[src/rtl/pc_pkg.sv]
// Shared definitions for the program-counter sequencer.
//   pc_state_t            : sequencer FSM states (BOOT / RUN / HOLD)
//   STEP_FULL, STEP_HALF  : PC increments for 32-bit and 16-bit instructions
//   DEFAULT_*_VECTOR      : default reset and trap addresses
package pc_pkg;

  typedef enum logic [1:0] {
    ST_BOOT = 2'd0,
    ST_RUN  = 2'd1,
    ST_HOLD = 2'd2
  } pc_state_t;

  localparam int unsigned STEP_FULL = 4;
  localparam int unsigned STEP_HALF = 2;

  localparam logic [31:0] DEFAULT_RESET_VECTOR = 32'h0000_0000;
  localparam logic [31:0] DEFAULT_TRAP_VECTOR  = 32'h0000_0100;

endpackage

[src/rtl/pc_step_adder.sv]
// Sequential-address adder: sum = base + 2 (half_step) or base + 4,
// wrapping modulo 2^XLEN.
// Ports:
//   base      in  XLEN  current PC
//   half_step in  1     add 2 instead of 4
//   sum       out XLEN  next sequential PC
module pc_step_adder
  import pc_pkg::*;
#(
  parameter int XLEN = 32
) (
  input  logic [XLEN-1:0] base,
  input  logic            half_step,
  output logic [XLEN-1:0] sum
);

  assign sum = base + (half_step ? XLEN'(STEP_HALF) : XLEN'(STEP_FULL));

endmodule

[src/rtl/pc_sequencer.sv]
// Program-counter sequencer for the fetch stage. Holds the PC, steps it
// by 4 (or 2 for compressed instructions when ENABLE_C), and applies
// trap, branch and pending redirects with fixed priority.
// Ports:
//   clock, reset   rising-edge clock, synchronous active-high reset
//   stall          hazard unit holds the PC
//   fetchReady     instruction memory accepts the current PC
//   isCompressed   current instruction is 16-bit (ignored unless ENABLE_C)
//   branchTaken    redirect request, branchTarget valid with it
//   trap           trap request
//   pc, pcValid    current fetch address and its valid flag
//   pcNextSeq      pc + step, combinational link value
//   misaligned     one-cycle pulse when a misaligned target was rejected
//
// state | meaning
// BOOT  | first cycle after reset, pc not yet valid
// RUN   | normal fetch, pc advances or takes redirects
// HOLD  | redirect latched in pending register, waiting for an advance
module pc_sequencer
  import pc_pkg::*;
#(
  parameter int              XLEN         = 32,
  parameter logic [XLEN-1:0] RESET_VECTOR = XLEN'(DEFAULT_RESET_VECTOR),
  parameter logic [XLEN-1:0] TRAP_VECTOR  = XLEN'(DEFAULT_TRAP_VECTOR),
  parameter bit              ENABLE_C     = 1'b0
) (
  input  logic            clock,
  input  logic            reset,
  input  logic            stall,
  input  logic            fetchReady,
  input  logic            isCompressed,
  input  logic            branchTaken,
  input  logic [XLEN-1:0] branchTarget,
  input  logic            trap,
  output logic [XLEN-1:0] pc,
  output logic            pcValid,
  output logic [XLEN-1:0] pcNextSeq,
  output logic            misaligned
);

  pc_state_t       state_q, state_d;
  logic [XLEN-1:0] pc_q, pc_d;
  logic [XLEN-1:0] pending_q, pending_d;
  logic            mis_q, mis_d;
  logic [XLEN-1:0] seq_pc;
  logic            half_step;
  logic            advance;
  logic            target_misaligned;

  assign half_step = ENABLE_C && isCompressed;

  pc_step_adder #(.XLEN(XLEN)) u_step_adder (
    .base      (pc_q),
    .half_step (half_step),
    .sum       (seq_pc)
  );

  assign pcValid = (state_q != ST_BOOT);
  assign advance = pcValid && fetchReady && !stall;

  // Without compressed support targets must be word aligned.
  assign target_misaligned = branchTarget[0] || (!ENABLE_C && branchTarget[1]);

  always_comb begin
    state_d   = state_q;
    pc_d      = pc_q;
    pending_d = pending_q;
    mis_d     = 1'b0;
    case (state_q)
      ST_BOOT: begin
        // Branches cannot originate before the first fetch; traps can.
        state_d = ST_RUN;
        if (trap) pc_d = TRAP_VECTOR;
      end
      default: begin
        if (trap) begin
          pc_d      = TRAP_VECTOR;
          pending_d = '0;
          state_d   = ST_RUN;
        end else if (branchTaken && target_misaligned) begin
          pc_d      = TRAP_VECTOR;
          pending_d = '0;
          mis_d     = 1'b1;
          state_d   = ST_RUN;
        end else if (branchTaken) begin
          // Newest redirect wins, even over one already pending.
          if (advance) begin
            pc_d    = branchTarget;
            state_d = ST_RUN;
          end else begin
            pending_d = branchTarget;
            state_d   = ST_HOLD;
          end
        end else if (state_q == ST_HOLD) begin
          if (advance) begin
            pc_d    = pending_q;
            state_d = ST_RUN;
          end
        end else if (advance) begin
          pc_d = seq_pc;
        end
      end
    endcase
  end

  always_ff @(posedge clock) begin
    if (reset) begin
      state_q   <= ST_BOOT;
      pc_q      <= RESET_VECTOR;
      pending_q <= '0;
      mis_q     <= 1'b0;
    end else begin
      state_q   <= state_d;
      pc_q      <= pc_d;
      pending_q <= pending_d;
      mis_q     <= mis_d;
    end
  end

  assign pc         = pc_q;
  assign pcNextSeq  = seq_pc;
  assign misaligned = mis_q;

endmodule

[config.mk]
export PLATFORM = ihp-sg13g2
export DESIGN_NAME = pc_sequencer
export DESIGN_NICKNAME = d
export VERILOG_FILES = /design/src/rtl/pc_pkg.sv /design/src/rtl/pc_step_adder.sv /design/src/rtl/pc_sequencer.sv
export SDC_FILE = /design/constraint.sdc
export NUM_CORES = 1
export LEC_CHECK = 0
export ABC_CLOCK_PERIOD_IN_PS = 1400
export BUFFER_PORTS_ARGS = -buffer_cell sg13g2_buf_1
export CORE_ASPECT_RATIO = 2
export CORE_MARGIN = 25
export CORE_UTILIZATION = 55
export DETAILED_ROUTE_END_ITERATION = 10
export PLACE_DENSITY = 0.92
export SYNTH_ARGS = -nofsm -noshare
export SYNTH_HDL_FRONTEND = slang
export SYNTH_HIERARCHICAL = 1
export SYNTH_SLANG_ARGS = --single-unit
[constraint.sdc]
create_clock -name clock -period 1.4 [get_ports clock]
set_input_delay 0.07 -clock clock [delete_from_list [all_inputs] [get_ports clock]]
set_output_delay 0.07 -clock clock [all_outputs]
set_load 0.05 [all_outputs]
==> qor.csv, run 1 <==
metric;value;unit
area_delta_synth_final;56.4;%
gp_congestion;0.554;
gr-usage-metal4;2.65;%
synth-warning-count;4;
critPathTopFamily;buffers and inverters;
dieHeight;216;um
violations;max-fanout violations, negative setup slack;
core_area;13400;um^2
rsz0062_at_grt;true;
skew;0.0127;ns
crit_path_start_kind;flip-flop;
fmax;0.563;GHz
vias;6045;
avgSynthCellArea;15.2;um^2
setup_violations;46;
finalHoldViolCount;0;
clkLatencyLatePin;0.30;ns
yosysSeqAreaShare;43.1;%
hold_depth;3;
criticalPathCategory;reg2reg;
peakVddDrop;4.41;mV
yosysUniqueCellTypes;29;
cp_slowest_cell;dfrbpq_2;
fin_area;11900;um^2
dp_slack;-0.0544;ns
p_per_area;483;nW/um^2
cell_internal_pwr;4.59;mW
synth_area_leader_cell;dfrbpq_1;
start_util;56.7;%
drt_first_pass_iters;5;
numClockSinks;67;
cts_root_buf;buf_8;
utilization;88.7;%
synth_seq_cells;67;
drv_fanout;1;
post-route-period-util;127;%
antenna_found_initial;0;
end_kind;flip-flop;
diodes;0;
remaining_drc_errors;0;
tns;-12.15;ns
via_per_inst;7.07;
grt_max_degree;17;
drive_gt1_share;18.4;%
worst_pin_slew;0.332;ns
power_frac_seq;46.4;%
dr.first_iter.drc_count;1005;
cts_tree;built;
cp.arrival;1.95;ns
cp_slowest_stage_delay;0.18;ns
syn_inst;500;
dieArea;28800;um^2
p_sw_share;20.1;%
grt_pass1_wl;40.5;mm
overflow;0;
fp.dieW;133;um
wl;31.2;mm
clk_pin_slew;0.03;ns
gr-max-usage-layer;Metal2;
yosys_most_used_dff;dfrbpq_1;
wl_per_cell;36.5;um
synth.area.top_cells;dfrbpq_1, nand3_1, nand2b_1;
use_metal3;15.5;%
path_cells;nand4_1 -> buf_4 -> nor4_2 -> buf_8 -> buf_1 -> buf_8 -> nand4_1 -> xnor2_1 -> buf_1 -> buf_1 -> mux2_1 -> nor2_2 -> o21ai_1;
htree_levels;4;
placed_cell_area;9830;um^2
hold_path_class;in2reg;
crit_buf_inv;6;
period_minus_slack;1.78;ns
reg2reg_depth;13;
status;complete, but fails checks;
syn_area;7610;um^2
slew_headroom;86.8;%
cap_violations;0;
num_rows;43;
finalNetCount;881;
required;1.58;ns
cp.depth;13;
finalPower;5.75;mW
holdWs;0.0940;ns
dp.cells;734;
io_pins;105;
port_buffers;103;
switching_power;1.15;mW
tapCellCount;0;
path_max_fanout;7;
p_leak;229;nW
power_frac_clock;44.6;%
dp_hpwl;15.9;mm
comb_power_share;9.0;%
setup_ws;-0.376;ns
drv_slew;0;
clock_path_buffers;2;
fin_cells;855;
grt_usage;12.9;%
grt_pass1_vias;5255;
crit_top_cell;buf_1;
ant_nets;0;
numCtsBuffers;17;
yosysTopAreaCellShare;43.1;%
use_metal2;35.8;%
-- tightest hold or removal path, cell delays in order --
cell	delay (ns)
buf_1	0.11
nor2_1	0.08
and2_1	0.10
-- layout make-up --
class,instances,area (um^2)
sequential,67,3320
clock buffer,19,764
fill,369,1520
timing repair buffer,298,3170
tie,69,501
clock inverter,13,70.8
inverter,6,32.7
multi-input combinational,383,4040
-- registers in the layout (all words and copies together) (netlist names) --
signal      count
misaligned      1
pc             32
pending_q      32
state_q         2
-- path summary, 6_finish.rpt --
kind	from	endpoint	slack [ns]
worst min register to register	pending_q[7]	pending_q[7]	0.30
worst max register to register	pc[7]	pc[22]	-0.38
worst min-delay path	reset	pending_q[0]	0.09
worst max-delay path	pc[7]	pc[22]	-0.38
-- Yosys cell counts, types with 5 or more instances --
cell        n
nand3_1   101
dfrbpq_1   67
nand2b_1   64
o21ai_1    62
nor2_1     39
mux2_1     30
buf_1      27
xnor2_1    27
nand4_1    14
buf_2      13
nand2_1     8
and2_1      7
inv_1       6
nor2b_1     5
-- kinds of logic (layout without fill, tap and decap cells) --
| group | count (synthesis) | in the layout | share of synthesized area, % |
|---|---|---|---|
| simple gates | 252 | 252 | 29.8 |
| compound gates | 70 | 70 | 8.61 |
| flops | 67 | 67 | 43.1 |
| buf+inv | 48 | 336 | 5.18 |
| xor+xnor | 31 | 31 | 5.91 |
| mux | 30 | 30 | 7.15 |
| other cells | 2 | 69 | 0.191 |
-- cells in the final DEF, fill, tap and decap left out, types with 7 or more instances in the layout --
cell | netlist | layout
xnor2_1 | 27 | 27
nand4_1 | 14 | 14
nor2_1 | 39 | 16
buf_2 | 13 | 47
and2_1 | 7 | 7
nor2_2 | 0 | 23
buf_1 | 27 | 183
nand2b_1 | 64 | 64
mux2_1 | 30 | 30
dfrbpq_2 | 0 | 21
dfrbpq_1 | 67 | 46
buf_16 | 0 | 18
nand3_1 | 101 | 101
buf_8 | 2 | 34
inv_1 | 6 | 19
tiehi | 1 | 67
o21ai_1 | 62 | 62
dlygate4sd3_1 | 0 | 30
-- repair_timing --
action | CTS | global route
setup buffers | 44 | 32
hold buffers | 30 | 0
endpoints found under the setup margin | 38 | 72
hold endpoints to repair | 30 | 0
gates resized for setup | 41 | 38
pin swaps | 34 | 31
-- power by group through the flow --
stage               sequential, mW  clock (mW)  combinational [mW]
global route                  2.67        2.64               0.545
floorplan                     2.70           0               0.241
global placement              2.68           0               0.365
CTS                           2.66        2.49               0.448
detailed placement            2.68           0               0.377
finish                        2.67        2.56               0.518
-- layer usage --
| layer | wire, um | vias to the layer above |
|---|---|---|
| Metal1 | - | 2418 |
| Metal2 | 14200 | 2834 |
| Metal3 | 10700 | 755 |
| Metal4 | 6060 | 38 |
| Metal5 | 186 | - |
Power figures use the tool's default switching activity.
==> run 2, diff against run 1 <==
CORE_ASPECT_RATIO = 1.75   (was 2)
PLACE_DENSITY = 0.86   (was 0.92)
==> qor.csv, run 2 (synthesized netlist as in run 1, its figures left out) <==
metric;value;unit
overflow;0;
switching_power;1.08;mW
cp_slowest_cell;dfrbpq_2;
wl;25.2;mm
grt_usage;11.1;%
diodes;0;
num_rows;40;
grt_max_degree;17;
end_kind;primary output;
power_frac_clock;44.3;%
fp.dieW;139;um
violations;max-fanout violations, negative setup slack;
dp_hpwl;15.4;mm
finalNetCount;857;
criticalPathCategory;reg2out;
path_max_fanout;8;
cap_violations;0;
post-route-period-util;114;%
drt_first_pass_iters;4;
ant_nets;0;
numCtsBuffers;17;
via_per_inst;6.35;
comb_power_share;8.8;%
layout_common_cells;buf_1, nand3_1, tiehi;
dr.first_iter.drc_count;755;
clkLatencyLatePin;0.30;ns
wl_per_cell;30.3;um
cp.arrival;1.52;ns
setup_violations;49;
grt_pass1_vias;4978;
period_minus_slack;1.59;ns
slew_headroom;87.1;%
p_sw_share;19.0;%
cell_internal_pwr;4.60;mW
rsz0062_at_grt;true;
port_buffers;103;
reg2reg_depth;11;
drv_fanout;1;
status;complete, but fails checks;
fmax;0.629;GHz
required;1.33;ns
dieHeight;206;um
clk_pin_slew;0.03;ns
hold_path_class;in2reg;
vias;5275;
drive_gt1_share;17.7;%
remaining_drc_errors;0;
crit_path_start_kind;flip-flop;
clock_path_buffers;2;
p_per_area;486;nW/um^2
hold_depth;4;
power_frac_seq;47.0;%
antenna_found_initial;0;
cts_tree;built;
finalHoldViolCount;0;
setup_ws;-0.190;ns
utilization;87.4;%
cts_root_buf;buf_8;
path_cells;nand4_1 -> nor4_2 -> buf_8 -> buf_16 -> nand4_1 -> xnor2_1 -> buf_2 -> buf_8;
tapCellCount;0;
core_area;13400;um^2
dieArea;28600;um^2
gp_congestion;0.559;
p_leak;232;nW
cp_slowest_stage_delay;0.19;ns
htree_levels;4;
numClockSinks;67;
grt_pass1_wl;35.7;mm
holdWs;0.118;ns
area_delta_synth_final;53.4;%
drv_slew;0;
start_util;57.0;%
io_pins;105;
layout_commonest_cell;buf_1;
peakVddDrop;10.9;mV
worst_pin_slew;0.324;ns
skew;0.00899;ns
## run 2: cell types whose count changed in the layout (fill, tap and decap cells not counted)
cell	previous run	this run
buf_1	183	168
buf_16	18	19
buf_2	47	44
buf_4	5	1
buf_8	34	31
nor2_1	16	17
nor2_2	23	22
## run 2: area by class of cell
cell class | count | area, um^2
clock buffers | 19 | 764
repair buffers | 274 | 2950
flip-flops and latches | 67 | 3320
inverters | 6 | 32.7
multi-input cells | 383 | 4030
fillers | 404 | 1680
tie cells | 69 | 501
clock inverters | 13 | 70.8
## run 2: timing repair
item	4_1_cts	5_1_grt
setup endpoints to repair	26	64
setup buffers	46	22
resized for setup	34	42
pin swaps	36	33
hold buffers	30	0
hold endpoints to repair	30	0
## run 2: path summary, 6_finish.rpt
path / startpoint / end / slack [ns]
worst max-delay path: pc[6] / pcNextSeq[26] / -0.19
worst min-delay path: fetchReady / state_q[1] / 0.12
worst max register to register: pc[6] / pc[12] / -0.12
worst min register to register: pending_q[1] / pending_q[1] / 0.28
## run 2: power by group through the flow
stage                     Combinational (mW)  Sequential, mW  Clock, mW
final                                  0.499            2.67       2.51
after global placement                 0.369            2.68          0
after global routing                   0.534            2.67       2.61
after CTS                              0.450            2.66       2.50
after detailed placement               0.382            2.68          0
after floorplan                        0.241            2.70          0
## run 2: critical path: cells and delay by family, from the launching register on
family,cells,cell delay [ns]
flops,1,0.19
simple gates,3,0.47
buf+inv,4,0.43
xor+xnor,1,0.14
## run 2: per-layer routing
layer,GRT usage (%),wire [um],vias up
Metal1,-,-,2387
Metal2,31.4,13200,2464
Metal3,14.3,9130,417
Metal4,1.04,2780,7
Metal5,0,40,-
## run 2: per-stage QoR
step                      worst slack [ns]  power (mW)  TNS [ns]  cell area, um^2  instances
after floorplan                     -0.324        2.94     -6.05             8170        567
after global placement              0.0440        3.05         0             9740        729
after detailed placement           -0.0295        3.07   -0.0295             9740        729
after CTS                           -0.169        5.61     -4.03            11600        837
after global routing                -0.312        5.81     -9.95            11700        831
final                               -0.190        5.68     -4.18            11700        831
==> run 3, diff against run 2 <==
ABC_CLOCK_PERIOD_IN_PS = 1760   (was 1400)
clock period = 1.76 ns   (was 1.4 ns; I/O delays follow)
==> qor.csv, run 3 (synthesized netlist as in run 1, its figures left out) <==
metric;value;unit
cp_slowest_stage_delay;0.24;ns
dieHeight;206;um
clkLatencyLatePin;0.29;ns
critPathLaunch;pc[9];
overflow;0;
dieArea;28600;um^2
gp_congestion;0.549;
dr_wl_metal3;7.56;mm
via_per_inst;5.87;
finalNetCount;789;
cp.depth;6;
end_kind;primary output;
core_area;13400;um^2
wl_per_cell;25.6;um
required;1.67;ns
grt_max_degree;17;
finalHoldViolCount;0;
path_cells;nand4_1 -> nor4_2 -> buf_8 -> nand4_1 -> xnor2_1 -> buf_1;
grt_pass1_wl;29.8;mm
post-route-period-util;94.8;%
tapCellCount;0;
cts_root_buf;buf_8;
crit_path_start_kind;flip-flop;
dp_slack;0.129;ns
drv_slew;0;
grt_usage;9.28;%
finalPower;4.43;mW
wl;19.5;mm
timing.rr.start;pc[5];
remaining_drc_errors;0;
io_pins;105;
setup_violations;0;
crit_top_cell;nand4_1;
numCtsBuffers;17;
slew_headroom;88.3;%
violations;max-fanout violations;
layout_commonest_cell;buf_1;
start_util;57.0;%
fillCellCount;544;
reg2reg_depth;12;
hold_path_class;in2reg;
setup_ws;0.0909;ns
area_delta_synth_final;39.0;%
drive_gt1_share;8.52;%
p_leak;256;nW
cap_violations;0;
fmax;0.599;GHz
clk_pin_slew;0.03;ns
p_per_area;419;nW/um^2
drt_first_pass_iters;5;
criticalPathCategory;reg2out;
wl_metal2;10.7;mm
antenna_found_initial;0;
layout_common_cells;buf_1, nand3_1, tiehi;
ant_nets;0;
clock_path_buffers;2;
rrSetupSlack;0.18;ns
cp_slowest_cell;buf_1;
period_minus_slack;1.67;ns
cp.arrival;1.58;ns
r2r_end;pc[11];
peakVddDrop;4.15;mV
critPathCapture;pcNextSeq[31];
numClockSinks;67;
crit_buf_inv;2;
critPathTopFamily;simple AND/OR/NAND/NOR gates;
diodes;0;
port_buffers;103;
status;complete, but fails checks;
drv_fanout;1;
metal4_length;1.24;mm
dr.first_iter.drc_count;342;
htree_levels;4;
fp.dieW;139;um
skew;0.00581;ns
vias;4482;
cts_tree;built;
num_rows;40;
dp_hpwl;14.6;mm
grt_pass1_vias;4235;
worst_pin_slew;0.293;ns
path_max_fanout;6;
tns;0;ns
run 3: changes by cell type in the layout (fill, tap and decap cells not counted), sizes merged:
cell | previous run | this run
buf | 263 | 195
run 3: power breakdown:
part	internal, mW	switching, mW
Sequential	2.10	0.0144
Combinational	0.136	0.209
Clock	1.39	0.570
Total	3.63	0.793
run 3: layout make-up:
cell class | count | area (um^2) | share of cell area, %
clock buffer | 19 | 764 | 7.22
clock inverter | 13 | 70.8 | 0.669
inverter | 6 | 32.7 | 0.309
multi-input combinational | 383 | 3940 | 37.3
sequential | 67 | 3320 | 31.4
tie | 69 | 501 | 4.74
timing repair buffer | 206 | 1950 | 18.4
run 3: routing by layer:
layer	part of all wire (%)	track usage [%]
Metal2	55	26.0
Metal3	39	12.4
Metal4	6.3	0.287
Metal5	0.12	0
run 3: how the worst min path moves through the flow:
stage,end,startpoint,slack (ns),depth (start not counted)
floorplan,pending_q[20],branchTarget[20],0.19,2
global placement,pending_q[14],branchTarget[14],0.26,3
detailed placement,pending_q[21],branchTarget[21],0.27,3
CTS,pc[3],branchTaken,0.06,3
global route,pc[3],branchTaken,0.07,3
finish,pc[3],branchTaken,0.07,3
run 3: through the flow:
| stage | utilization [%] | std cells | hold WS (ns) | cell area [um^2] |
|---|---|---|---|---|
| finish | 79.2 | 763 | 0.0704 | 10600 |
| global route | 79.2 | 763 | 0.0703 | 10600 |
| floorplan | - | 567 | 0.187 | 8130 |
| global placement | 67.7 | 690 | 0.260 | 9040 |
| detailed placement | 67.7 | 690 | 0.266 | 9040 |
| CTS | 78.3 | 755 | 0.0620 | 10500 |
run 3: worst reg2reg max path, stage by stage, from the launching register on:
cell and delay [ns]:
dfrbpq_2 0.21, nand4_1 0.11, buf_2 0.11, nor4_2 0.12, buf_8 0.13, buf_8 0.08, buf_1 0.11, nand2_1 0.09
xnor2_1 0.16, buf_1 0.11, mux2_1 0.09, nor2_1 0.03, o21ai_1 0.10
run 3: timing repair:
item,in CTS,in global routing
setup buffers,3,8
resized for setup,14,10
gates cloned,0,0
hold buffers,30,0
pin swaps,2,5
hold endpoints to repair,30,0
setup endpoints to repair,15,23
